<file path="src/rtl/enemy_control.sv">
// Frame sequencer driving the enemy block's one-hot phase strobes from a free-running frame timer.
// Optional draw watchdog enabled by defining ENEMY_CONTROL_DRAW_TIMEOUT_EN.
module enemy_control #(
  parameter int unsigned FRAME_CYCLES   = 833333,
  parameter int unsigned SETTLE_CYCLES  = 2,
  parameter int unsigned TIMEOUT_CYCLES = 65535
) (
  input  logic        clock,
  input  logic        reset,
  input  logic        start,
  input  logic        pause,
  input  logic        draw_done,
  output logic        init,
  output logic        idle,
  output logic        gen_move,
  output logic        apply_move,
  output logic        draw,
  output logic [15:0] frame_count,
  output logic        frame_overrun,
  output logic        draw_timeout
);

  localparam int unsigned TW = (FRAME_CYCLES > 1) ? $clog2(FRAME_CYCLES) : 1;

  if (FRAME_CYCLES < 16 || SETTLE_CYCLES < 1 || SETTLE_CYCLES > 15 ||
      TIMEOUT_CYCLES < 1 || TIMEOUT_CYCLES > 65535) begin : g_bad_params
    $error("enemy_control: parameter out of legal range");
  end

  typedef enum logic [2:0] {
    S_INIT, S_IDLE, S_GEN, S_SETTLE, S_APPLY, S_DRAW
  } state_t;

  state_t        state_q, state_d;
  logic [TW-1:0] tick_cnt_q, tick_cnt_d;
  logic          pending_q, pending_d;
  logic [3:0]    settle_q, settle_d;
  logic [15:0]   frame_cnt_q, frame_cnt_d;
  logic          overrun_q, overrun_d;
  logic          tick;
  logic          in_frame;
  logic          wd_expire;

  assign tick     = (tick_cnt_q == TW'(FRAME_CYCLES - 1));
  assign in_frame = (state_q == S_GEN) || (state_q == S_SETTLE) ||
                    (state_q == S_APPLY) || (state_q == S_DRAW);

`ifdef ENEMY_CONTROL_DRAW_TIMEOUT_EN
  logic [15:0] wd_q, wd_d;
  logic        timeout_q, timeout_d;

  // Watchdog sits at zero outside DRAW, which is the same as clearing on entry.
  always_comb begin
    wd_d      = (state_q == S_DRAW) ? wd_q + 16'd1 : '0;
    wd_expire = (state_q == S_DRAW) && (wd_q == 16'(TIMEOUT_CYCLES - 1));
    timeout_d = wd_expire && !draw_done;
  end

  always_ff @(posedge clock) begin
    if (reset) begin
      wd_q      <= '0;
      timeout_q <= 1'b0;
    end else begin
      wd_q      <= wd_d;
      timeout_q <= timeout_d;
    end
  end

  assign draw_timeout = timeout_q;
`else
  assign wd_expire    = 1'b0;
  assign draw_timeout = 1'b0;
`endif

  always_ff @(posedge clock) begin
    if (reset) begin
      state_q     <= S_INIT;
      tick_cnt_q  <= '0;
      pending_q   <= 1'b0;
      settle_q    <= '0;
      frame_cnt_q <= '0;
      overrun_q   <= 1'b0;
    end else begin
      state_q     <= state_d;
      tick_cnt_q  <= tick_cnt_d;
      pending_q   <= pending_d;
      settle_q    <= settle_d;
      frame_cnt_q <= frame_cnt_d;
      overrun_q   <= overrun_d;
    end
  end

  always_comb begin
    state_d = state_q;
    unique case (state_q)
      S_INIT:   if (start) state_d = S_IDLE;
      S_IDLE:   if ((tick || pending_q) && !pause) state_d = S_GEN;
      S_GEN:    state_d = S_SETTLE;
      S_SETTLE: if (settle_q == '0) state_d = S_APPLY;
      S_APPLY:  state_d = S_DRAW;
      S_DRAW:   if (draw_done || wd_expire) state_d = S_IDLE;
      default:  state_d = S_INIT;
    endcase
  end

  // A tick that cannot start a frame right now is remembered in one pending bit.
  always_comb begin
    tick_cnt_d  = tick ? '0 : tick_cnt_q + TW'(1);
    pending_d   = pending_q;
    if (tick && (in_frame || (state_q == S_IDLE && pause)))
      pending_d = 1'b1;
    else if (state_q == S_IDLE && state_d == S_GEN)
      pending_d = 1'b0;
    settle_d    = settle_q;
    if (state_q == S_GEN)
      settle_d = 4'(SETTLE_CYCLES - 1);
    else if (state_q == S_SETTLE && settle_q != '0)
      settle_d = settle_q - 4'd1;
    frame_cnt_d = frame_cnt_q;
    if (state_q == S_DRAW && draw_done)
      frame_cnt_d = frame_cnt_q + 16'd1;
    overrun_d   = tick && in_frame;
  end

  always_comb begin
    init       = 1'b0;
    idle       = 1'b0;
    gen_move   = 1'b0;
    apply_move = 1'b0;
    draw       = 1'b0;
    unique case (state_q)
      S_INIT:   init       = 1'b1;
      S_IDLE:   idle       = 1'b1;
      S_GEN:    gen_move   = 1'b1;
      S_APPLY:  apply_move = 1'b1;
      S_DRAW:   draw       = 1'b1;
      default:  ;
    endcase
  end

  assign frame_count   = frame_cnt_q;
  assign frame_overrun = overrun_q;

endmodule

</file>
<file path="config.mk">
export PLATFORM = ihp-sg13g2
export DESIGN_NAME = enemy_control
export DESIGN_NICKNAME = d
export VERILOG_FILES = /design/src/rtl/enemy_control.sv
export SDC_FILE = /design/constraint.sdc
export NUM_CORES = 1
export LEC_CHECK = 0
export ABC_CLOCK_PERIOD_IN_PS = 1900
export BUFFER_PORTS_ARGS = -buffer_cell sg13g2_buf_2
export CAP_MARGIN = 10
export CELL_PAD_IN_SITES_DETAIL_PLACEMENT = 1
export CELL_PAD_IN_SITES_GLOBAL_PLACEMENT = 1
export CORE_MARGIN = 20
export CORE_UTILIZATION = 50
export DETAILED_ROUTE_END_ITERATION = 12
export PLACE_DENSITY = 0.87
export SYNTH_ARGS = -nofsm -noshare
export SYNTH_HDL_FRONTEND = slang
export SYNTH_SLANG_ARGS = --single-unit
</file>
<file path="constraint.sdc">
create_clock -name clock -period 1.9 [get_ports clock]
set_clock_uncertainty 0.1 [all_clocks]
set_input_delay 0 -clock clock [delete_from_list [all_inputs] [get_ports clock]]
set_output_delay 0 -clock clock [all_outputs]
set_load 0.01 [all_outputs]
</file>
==> out/qor.yml, run 1 <==
route:
  routedLengthmetal2_mm: 4.13
  drtAntennaViolNets: 0
  wl_metal4_um: 58
  wl_metal3_mm: 2.92
  via_per_inst: 5.35
  vias: 1743
  routed_wl_mm: 7.10
  first_pass_iters: 4
  wl_per_cell_um: 21.8
  drc: 0
  drtIter0Drc: 93
yosys:
  synth_compound_area_share_pct: 3.80
  synth_largest_area_cell: "dfrbpq_1"
  syn_area_per_cell_um2: 17.0
  synth_mux_area_share_pct: 0
  ys_warn_count: 1
  yosysTopAreaCellShare_pct: 53.7
  synthTopCellsByArea: "dfrbpq_1 54%, nor2_1 8.5%, xnor2_1 7.1%"
  synth_cell_types: 29
  synthCells: 241
  synth-xor-area-share_pct: 12.7
  ys_seq_area_share_pct: 53.7
  synth-seq-cells: 45
  synth_comb_area_leader: "simple AND/OR/NAND/NOR gates"
  synth-simple-area-share_pct: 26.8
  synthesis.area_um2: 4110
power_and_ir_drop:
  power_density_nw_per_um2: 357
  ir_worst_vdd_mv: 2.37
  p_leak_uw: 0.166
  p_total_uw: 1730
floorplanning:
  start_util_pct: 52.4
  n_tap_cell: 0
  die_w_um: 131
  io_pins: 28
  core_area_um2: 7850
  dieArea_um2: 17100
  rows: 23
  die_y_um: 131
place:
  globalplace.congestion: 0.526
  place_area_um2: 4660
  hpwlAfterDp_mm: 5.47
  io_buffers: 26
  dp_slack_ns: 0.426
finish:
  layout_commonest_cell: "nor2_1"
  final_cell_mix: "48 x nor2_1, 45 x dfrbpq_1, 45 x tiehi, 26 x buf_2, 20 x xnor2_1"
  stdcell_area_um2: 4860
  fin_nets: 330
  drive_gt1_share_pct: 11.7
  nFillCells: 557
  antenna_cells: 0
  area_growth_pct: 18.2
clock_tree:
  clock_path_buffers: 2
  clock_latency_ns: 0.23
  tritoncts: "done"
  postCtsSetupRepairBufs: 0
  clockRootBuffer: "buf_4"
  numCtsBuffers: 9
  cts.sinks: 45
  clk_pin_slew_ns: 0.05
  h-tree-depth: 3
setup_path:
  arrival_ns: 1.58
  cp_max_fo: 6
  required_ns: 1.91
  crit_type: "register to register"
  startpoint_type: "register"
  crit_path_start: "tick_cnt_q[0]$_SDFF_PP0_"
  worstSetupEndpointType: "register"
  r2r-start: "tick_cnt_q[0]$_SDFF_PP0_"
global_routing:
  antenna_found_initial: 0
  grt.overflow.total: 0
  grt_pass1_vias: 1906
  grt.total_usage_pct: 6.08
  grt_first_pass_wirelength_mm: 11.6
  grt_max_degree: 9
min_path:
  holdCritStartpoint: "draw_done"
  hp-class: "input port to register"
sta:
  holdWs_ns: 0.0241
  drv_fanout: 0
  finalSetupTns_ns: 0
  setup_viol: 0
  final.period_utilization_pct: 82.4
  rsz0062_at_grt: "false"
  setup_slack_ns: 0.335
  slew_headroom_pct: 82.6
  fin_crit_ns: 1.56
  worst_pin_slew_ns: 0.436
  hold_viol_final: 0
  drv_slew: 0
  fmax_mhz: 639
run_status:
  status: "finished clean"
flow_run:
  maxCapViolCount: 0
==> per-stage QoR <==
stage	util (%)	std cells
6_report	61.9	326
2_1_floorplan	-	285
3_3_place_gp	59.4	311
5_1_grt	61.9	326
4_1_cts	61.9	326
3_5_place_dp	59.4	311
==> area by class of cell <==
| cell class | count | area [µm²] | area share (%) |
|---|---|---|---|
| tie cells | 46 | 334 | 6.87 |
| flip-flops and latches | 45 | 2200 | 45.4 |
| clock buffers | 9 | 131 | 2.69 |
| repair buffers | 37 | 343 | 7.06 |
| multi-input cells | 177 | 1780 | 36.6 |
| inverters | 9 | 49.0 | 1.01 |
| clock inverters | 3 | 16.3 | 0.336 |
==> where the power goes <==
group	internal (µW)	switching, µW
clock network	179	209
logic	19.0	34.9
registers	1290	6.79
total	1480	251
==> routing by layer <==
layer / track usage (%) / part of all wire [%]
Metal5: 0 / 0
Metal2: 16.4 / 58
Metal3: 8.87 / 41
Metal4: 0 / 0.82
==> logic make-up (layout without fill, tap and decap cells) <==
group / Yosys count / in the layout
simple gates: 126 / 126
flops: 45 / 45
xor+xnor: 36 / 36
buf+inv: 17 / 58
compound gates: 15 / 15
other cells: 2 / 46
==> what timing repair did <==
item / in CTS / in global routing
hold endpoints to repair: 10 / 0
gates resized for setup: 0 / 0
hold buffers: 3 / 0
==> flip-flops by register name (all words and copies together), names as in the netlist <==
register,flops
pending_q,1
frame_count,16
frame_overrun,1
tick_cnt_q,20
settle_q,4
state_q,3
==> Yosys cell counts <==
library cell	number
o21ai_1	1
inv_1	9
nor2_2	1
nand3_1	7
nand2_1	13
nor2_1	48
a21oi_1	8
xor2_1	16
a221oi_1	1
a22oi_1	2
xnor2_1	20
nor2b_1	11
nor3_1	10
or2_1	1
or4_1	1
and4_1	1
nand2b_1	2
buf_2	1
buf_1	7
tiehi	1
and2_1	8
or3_1	1
nor3_2	2
dfrbpq_1	45
a21o_1	3
nor4_1	6
nand4_1	13
tielo	1
nand3b_1	1
==> critical path, stage by stage, from the launching register on <==
cell,delay (ns)
dfrbpq_1,0.25
nand4_1,0.40
nor3_2,0.31
nand4_1,0.19
xor2_1,0.14
nor2_2,0.05
==> path summary, 6_finish.rpt <==
kind / endpoint / slack [ns] / cells after the start
setup / recovery: tick_cnt_q[13]$_SDFF_PP0_ / 0.34 / 5
hold / removal: state_q[2]$_SDFF_PP0_ / 0.02 / 4
setup reg to reg: tick_cnt_q[13]$_SDFF_PP0_ / 0.34 / 5
hold reg to reg: frame_count[15]$_SDFFE_PP0P_ / 0.23 / 2
Note: power is estimated with default switching activity, not from simulation.
==> run 2, diff against run 1 <==
==> config.mk (replaced) <==
export PLATFORM = ihp-sg13g2
export DESIGN_NAME = enemy_control
export DESIGN_NICKNAME = d
export VERILOG_FILES = /design/src/rtl/enemy_control.sv
export SDC_FILE = /design/constraint.sdc
export NUM_CORES = 1
export LEC_CHECK = 0
export ABC_CLOCK_PERIOD_IN_PS = 1600
export BUFFER_PORTS_ARGS = -buffer_cell sg13g2_buf_2
export CAP_MARGIN = 10
export CELL_PAD_IN_SITES_DETAIL_PLACEMENT = 1
export CELL_PAD_IN_SITES_GLOBAL_PLACEMENT = 1
export CORE_MARGIN = 20
export CORE_UTILIZATION = 46
export DETAILED_ROUTE_END_ITERATION = 12
export PLACE_DENSITY = 0.81
export SYNTH_ARGS = -nofsm -noshare
export SYNTH_HDL_FRONTEND = slang
export SYNTH_SLANG_ARGS = --single-unit
==> constraint.sdc (replaced) <==
create_clock -name clock -period 1.6 [get_ports clock]
set_clock_uncertainty 0.1 [all_clocks]
set_input_delay 0 -clock clock [delete_from_list [all_inputs] [get_ports clock]]
set_output_delay 0 -clock clock [all_outputs]
set_load 0.01 [all_outputs]
==> out/qor.yml, run 2 (same netlist as run 1, synthesis figures left out) <==
sta:
  worst_pin_slew_ns: 0.335  # -0.101 ns
  fin_crit_ns: 1.46  # -0.102 ns
  setup_viol: 0  # unchanged
  drv_slew: 0  # unchanged
  rsz0062_at_grt: "false"
  slew_headroom_pct: 86.6  # +4.0 points
  finalSetupTns_ns: 0  # unchanged
  fmax_mhz: 683  # +6.9%
  drv_fanout: 0  # unchanged
  hold_viol_final: 0  # unchanged
  final.period_utilization_pct: 91.5  # +9.1 points
clock_tree:
  clock_path_buffers: 2  # unchanged
  clock_latency_ns: 0.23  # about the same
  clk_pin_slew_ns: 0.04  # about the same
  cts_resized: 0  # unchanged
  numCtsBuffers: 9  # unchanged
  cts.sinks: 45  # unchanged
  h-tree-depth: 3  # unchanged
  clockRootBuffer: "buf_4"
  tritoncts: "done"
finish:
  layout_commonest_cell: "nor2_1"
  largest_register_ffs: 20  # unchanged
  final_cell_mix: "48 x nor2_1, 45 x dfrbpq_1, 45 x tiehi, 26 x buf_2, 20 x xnor2_1"
  antenna_cells: 0  # unchanged
  top_register: "tick_cnt_q"
  fin_nets: 334  # +1.2%
  drive_gt1_share_pct: 11.5  # -0.14 points
  area_growth_pct: 18.9
  fin_cells: 330  # +1.2%
  finish.utilization_pct: 57.2  # -4.7 points
setup_path:
  ff2ff_setup_slack_ns: 0.14  # -0.20 ns
  crit_type: "register to register"
  r2r_cells: 6  # +1
  worstSetupEndpointType: "register"
  r2r-start: "tick_cnt_q[2]$_SDFF_PP0_"
  arrival_ns: 1.48  # -0.10 ns
  worstReg2RegEnd: "state_q[1]$_SDFF_PP0_"
  startpoint_type: "register"
  cp_max_fo: 4  # -2
  required_ns: 1.61  # -0.30 ns
global_routing:
  grt_pass1_vias: 1879  # -1.4%
  grt.overflow.total: 0  # unchanged
  grt_max_degree: 9  # unchanged
  grt.total_usage_pct: 5.66  # -0.42 points
  antenna_found_initial: 0  # unchanged
  grt_first_pass_wirelength_mm: 11.5  # -1.2%
route:
  routed_wl_mm: 7.00  # -1.5%
  wl_per_cell_um: 21.2  # -2.7%
  routedLengthmetal2_mm: 4.28  # +3.7%
  vias: 1734  # -0.52%
  wl_metal4_um: 54  # -6.9%
  drtAntennaViolNets: 0  # unchanged
  first_pass_iters: 4  # unchanged
  drc: 0  # unchanged
  wl_metal3_mm: 2.67  # -8.6%
  via_per_inst: 5.25  # -1.7%
  drtIter0Drc: 79  # -15%
power_and_ir_drop:
  power_density_nw_per_um2: 421  # +18%
  p_total_uw: 2060  # +19%
  p_leak_uw: 0.211  # +27%
  ir_worst_vdd_mv: 2.28  # -3.9%
floorplanning:
  rows: 24  # +4.3%
  core_area_um2: 8530  # +8.8%
  start_util_pct: 48.1  # -4.2 points
  dieArea_um2: 18100  # +6.0%
  die_w_um: 135  # +3.0%
  io_pins: 28  # unchanged
  die_y_um: 135  # +3.0%
  n_tap_cell: 0  # unchanged
place:
  io_buffers: 26  # unchanged
  globalplace.congestion: 0.461  # -12%
  place_inst: 315  # +1.3%
  hpwlAfterDp_mm: 5.46  # -0.13%
min_path:
  holdPathStages: 6  # +2
  hold_end: "state_q[0]$_SDFF_PP0_"
  hp-class: "input port to register"
  holdCritStartpoint: "start"
run_status:
  status: "finished clean"
flow_run:
  maxCapViolCount: 0  # unchanged
run 2: cell types whose count changed in the layout (fill, tap and decap cells not counted), sizes merged:
cell,previous run,this run
buf,43,47
run 2: where the power goes:
group / switching, µW / total (µW) / internal (µW)
registers: 6.33 / 1530 / 1530
clock network: 247 / 460 / 212
logic: 42.6 / 66.4 / 23.8
total: 296 / 2060 / 1760
run 2: area by class of cell:
type	instances	area [µm²]
clock buffer	9	131
inverter	9	49.0
tie	46	334
sequential	45	2200
clock inverter	3	16.3
timing repair buffer	41	372
fill	599	3650
multi-input combinational	177	1780
run 2: how the worst max path moves through the flow:
stage | startpoint | end | slack [ns] | cells after the start
2_1_floorplan | tick_cnt_q[0]$_SDFF_PP0_ | tick_cnt_q[13]$_SDFF_PP0_ | 0.33 | 5
3_3_place_gp | frame_count[1]$_SDFFE_PP0P_ | frame_count[12]$_SDFFE_PP0P_ | 0.21 | 6
3_5_place_dp | tick_cnt_q[9]$_SDFF_PP0_ | tick_cnt_q[9]$_SDFF_PP0_ | 0.20 | 6
4_1_cts | tick_cnt_q[8]$_SDFF_PP0_ | state_q[1]$_SDFF_PP0_ | 0.15 | 6
5_1_grt | tick_cnt_q[12]$_SDFF_PP0_ | state_q[1]$_SDFF_PP0_ | 0.02 | 6
6_report | tick_cnt_q[2]$_SDFF_PP0_ | state_q[1]$_SDFF_PP0_ | 0.14 | 6
run 2: per-layer routing:
metal / global-route usage [%] / vias to the layer above / part of all wire (%)
Metal1: - / 969 / -
Metal2: 16.1 / 755 / 61
Metal3: 7.66 / 10 / 38
Metal4: 0 / 0 / 0.77
Metal5: 0 / - / 0
run 2: critical path: stages, from the launching register on:
cell	delay [ns]
dfrbpq_1	0.22
nor2b_1	0.15
nand4_1	0.13
nor3_1	0.20
o21ai_1	0.09
a21oi_1	0.08
dlygate4sd3_1	0.38
run 2: what timing repair did:
| item | 4_1_cts | 5_1_grt |
|---|---|---|
| hold endpoints to repair | 10 | 0 |
| setup buffers | 0 | 0 |
| hold buffers | 3 | 0 |
run 2: through the flow:
step / hold slack [ns] / instance area [µm²] / setup slack, ns
final: 0.0287 / 4890 / 0.137
after CTS: 0.0236 / 4890 / 0.151
after global placement: 0.142 / 4690 / 0.210
after global routing: 0.0648 / 4890 / 0.0163
after floorplan: 0.0431 / 4430 / 0.335
after detailed placement: 0.137 / 4690 / 0.198
==> run 3, diff against run 2 <==
--- a/config.mk
+++ b/config.mk
@@ -13,7 +13,7 @@
 export CORE_MARGIN = 20
 export CORE_UTILIZATION = 46
 export DETAILED_ROUTE_END_ITERATION = 12
-export PLACE_DENSITY = 0.81
+export PLACE_DENSITY = 0.77
 export SYNTH_ARGS = -nofsm -noshare
 export SYNTH_HDL_FRONTEND = slang
 export SYNTH_SLANG_ARGS = --single-unit
==> out/qor.yml, run 3 (same netlist as run 1, synthesis figures left out) <==
run_status:
  status: "finished clean"
clock_tree:
  clock_latency_ns: 0.22  # about the same
  h-tree-depth: 3  # unchanged
  numCtsBuffers: 9  # unchanged
  cts.sinks: 45  # unchanged
  clk_pin_slew_ns: 0.05  # about the same
  clockRootBuffer: "buf_4"
  clock_path_buffers: 2  # unchanged
  cts_resized: 0  # unchanged
  tritoncts: "done"
setup_path:
  startpoint_type: "register"
  required_ns: 1.61  # about the same
  r2r-start: "tick_cnt_q[9]$_SDFF_PP0_"
  cp_max_fo: 4  # unchanged
  worstReg2RegEnd: "state_q[1]$_SDFF_PP0_"
  arrival_ns: 1.47  # about the same
  worstSetupEndpointType: "register"
  ff2ff_setup_slack_ns: 0.14  # about the same
  crit_type: "register to register"
  r2r_cells: 6  # unchanged
route:
  vias: 1740  # +0.35%
  drtAntennaViolNets: 0  # unchanged
  routed_wl_mm: 6.60  # -5.7%
  wl_metal3_mm: 2.87  # +7.6%
  first_pass_iters: 4  # unchanged
  drc: 0  # unchanged
  drtIter0Drc: 126  # +59%
  wl_per_cell_um: 19.9  # -5.9%
  via_per_inst: 5.26  # about the same
  dr.max_layer_used: "Metal4"
  routedLengthmetal2_mm: 3.65  # -15%
  wl_metal4_um: 82  # +52%
finish:
  drive_gt1_share_pct: 11.5  # -0.035 points
  final_cell_mix: "48 x nor2_1, 45 x dfrbpq_1, 45 x tiehi, 26 x buf_2, 20 x xnor2_1"
  finish.utilization_pct: 57.3  # +0.085 points
  antenna_cells: 0  # unchanged
  stdcell_area_um2: 4890  # +0.15%
  largest_register_ffs: 20  # unchanged
  layout_commonest_cell: "nor2_1"
  area_growth_pct: 19.1
  nFillCells: 591  # -1.3%
  top_register: "tick_cnt_q"
  fin_nets: 335  # +0.30%
power_and_ir_drop:
  p_total_uw: 2060  # -0.17%
  share_seq_of_total_power_pct: 74.6  # +0.2 points
  netSwitchingFraction_pct: 14.3  # -0.11 points
  clock_power_share_pct: 22.3  # about the same
  ir_worst_vdd_mv: 4.06  # +78%
  p_leak_uw: 0.211  # -0.13%
  power_density_nw_per_um2: 420  # -0.32%
  power_frac_comb_pct: 3.1  # about the same
  internal_power_uw: 1760  # about the same
  power.switching_uw: 293  # -0.97%
global_routing:
  grt.total_usage_pct: 5.43  # -0.23 points
  antenna_found_initial: 0  # unchanged
  grt_pass1_vias: 1935  # +3.0%
  grt_max_degree: 9  # unchanged
  grt.overflow.total: 0  # unchanged
  grt_first_pass_wirelength_mm: 11.0  # -4.4%
sta:
  drv_slew: 0  # unchanged
  setup_viol: 0  # unchanged
  slew_headroom_pct: 87.8  # +1.2 points
  final.period_utilization_pct: 91.4  # about the same
  hold_viol_final: 0  # unchanged
  rsz0062_at_grt: "false"
  worst_pin_slew_ns: 0.306  # -0.0292 ns
  fmax_mhz: 684  # about the same
  drv_fanout: 0  # unchanged
  finalSetupTns_ns: 0  # unchanged
  fin_crit_ns: 1.46  # -0.000769 ns
  holdWs_ns: 0.0304  # +0.00170 ns
flow_run:
  maxCapViolCount: 0  # unchanged
place:
  globalplace.congestion: 0.469  # +1.8%
  io_buffers: 26  # unchanged
  hpwlAfterDp_mm: 5.14  # -5.8%
  place_area_um2: 4700  # +0.15%
floorplanning:
  core_area_um2: 8530  # unchanged
  io_pins: 28  # unchanged
  n_tap_cell: 0  # unchanged
  die_y_um: 135  # unchanged
  die_w_um: 135  # unchanged
  rows: 24  # unchanged
  dieArea_um2: 18100  # unchanged
  start_util_pct: 48.1  # unchanged
min_path:
  holdCritStartpoint: "start"
  holdPathStages: 6  # unchanged
  hp-class: "input port to register"
  hold_end: "state_q[0]$_SDFF_PP0_"
[run 3: worst max path at each step]
stage                                 from                      endpoint  slack, ns  cells past startpoint
5_1_grt           tick_cnt_q[2]$_SDFF_PP0_         state_q[1]$_SDFF_PP0_       0.04                      6
6_report          tick_cnt_q[9]$_SDFF_PP0_         state_q[1]$_SDFF_PP0_       0.14                      6
3_3_place_gp   frame_count[1]$_SDFFE_PP0P_  frame_count[12]$_SDFFE_PP0P_       0.24                      6
2_1_floorplan     tick_cnt_q[0]$_SDFF_PP0_     tick_cnt_q[13]$_SDFF_PP0_       0.33                      5
3_5_place_dp      tick_cnt_q[9]$_SDFF_PP0_     tick_cnt_q[12]$_SDFF_PP0_       0.19                      6
4_1_cts           tick_cnt_q[9]$_SDFF_PP0_         state_q[1]$_SDFF_PP0_       0.13                      6
[run 3: timing repair]
item                      4_1_cts  5_1_grt
hold buffers                    3        0
hold endpoints to repair        8        0
setup buffers                   0        0
[run 3: worst max-delay path, cell delays in order (launching register included)]
cell and delay, ns:
dfrbpq_1 0.22, and4_1 0.21, nand2_1 0.09, nor3_1 0.20
o21ai_1 0.10, a21oi_1 0.08, dlygate4sd3_1 0.37
[run 3: through the flow]
| stage | instances | setup slack, ns |
|---|---|---|
| 2_1_floorplan | 285 | 0.335 |
| 3_3_place_gp | 316 | 0.236 |
| 3_5_place_dp | 316 | 0.194 |
| 4_1_cts | 331 | 0.132 |
| 5_1_grt | 331 | 0.0415 |
| 6_report | 331 | 0.137 |
[run 3: layer usage]
layer   vias up  global-route usage [%]
Metal5        -                       0
Metal4        0                       0
Metal3       16                    8.23
Metal2      756                    14.2
Metal1      968                       -
[run 3: power groups by stage]
stage                     sequential, µW  combinational [µW]  clock, µW
after detailed placement            1550                59.0          0
after global routing                1530                71.7        525
after floorplan                     1550                43.3          0
after CTS                           1530                62.3        482
final                               1530                63.6        458
after global placement              1550                59.0          0
[run 3: cell type report]
cell class,instances,area [µm²],area share (%)
flip-flops and latches,45,2200,45.1
multi-input cells,177,1780,36.4
repair buffers,42,379,7.75
tie cells,46,334,6.82
clock buffers,9,131,2.67
inverters,9,49.0,1.00
clock inverters,3,16.3,0.334
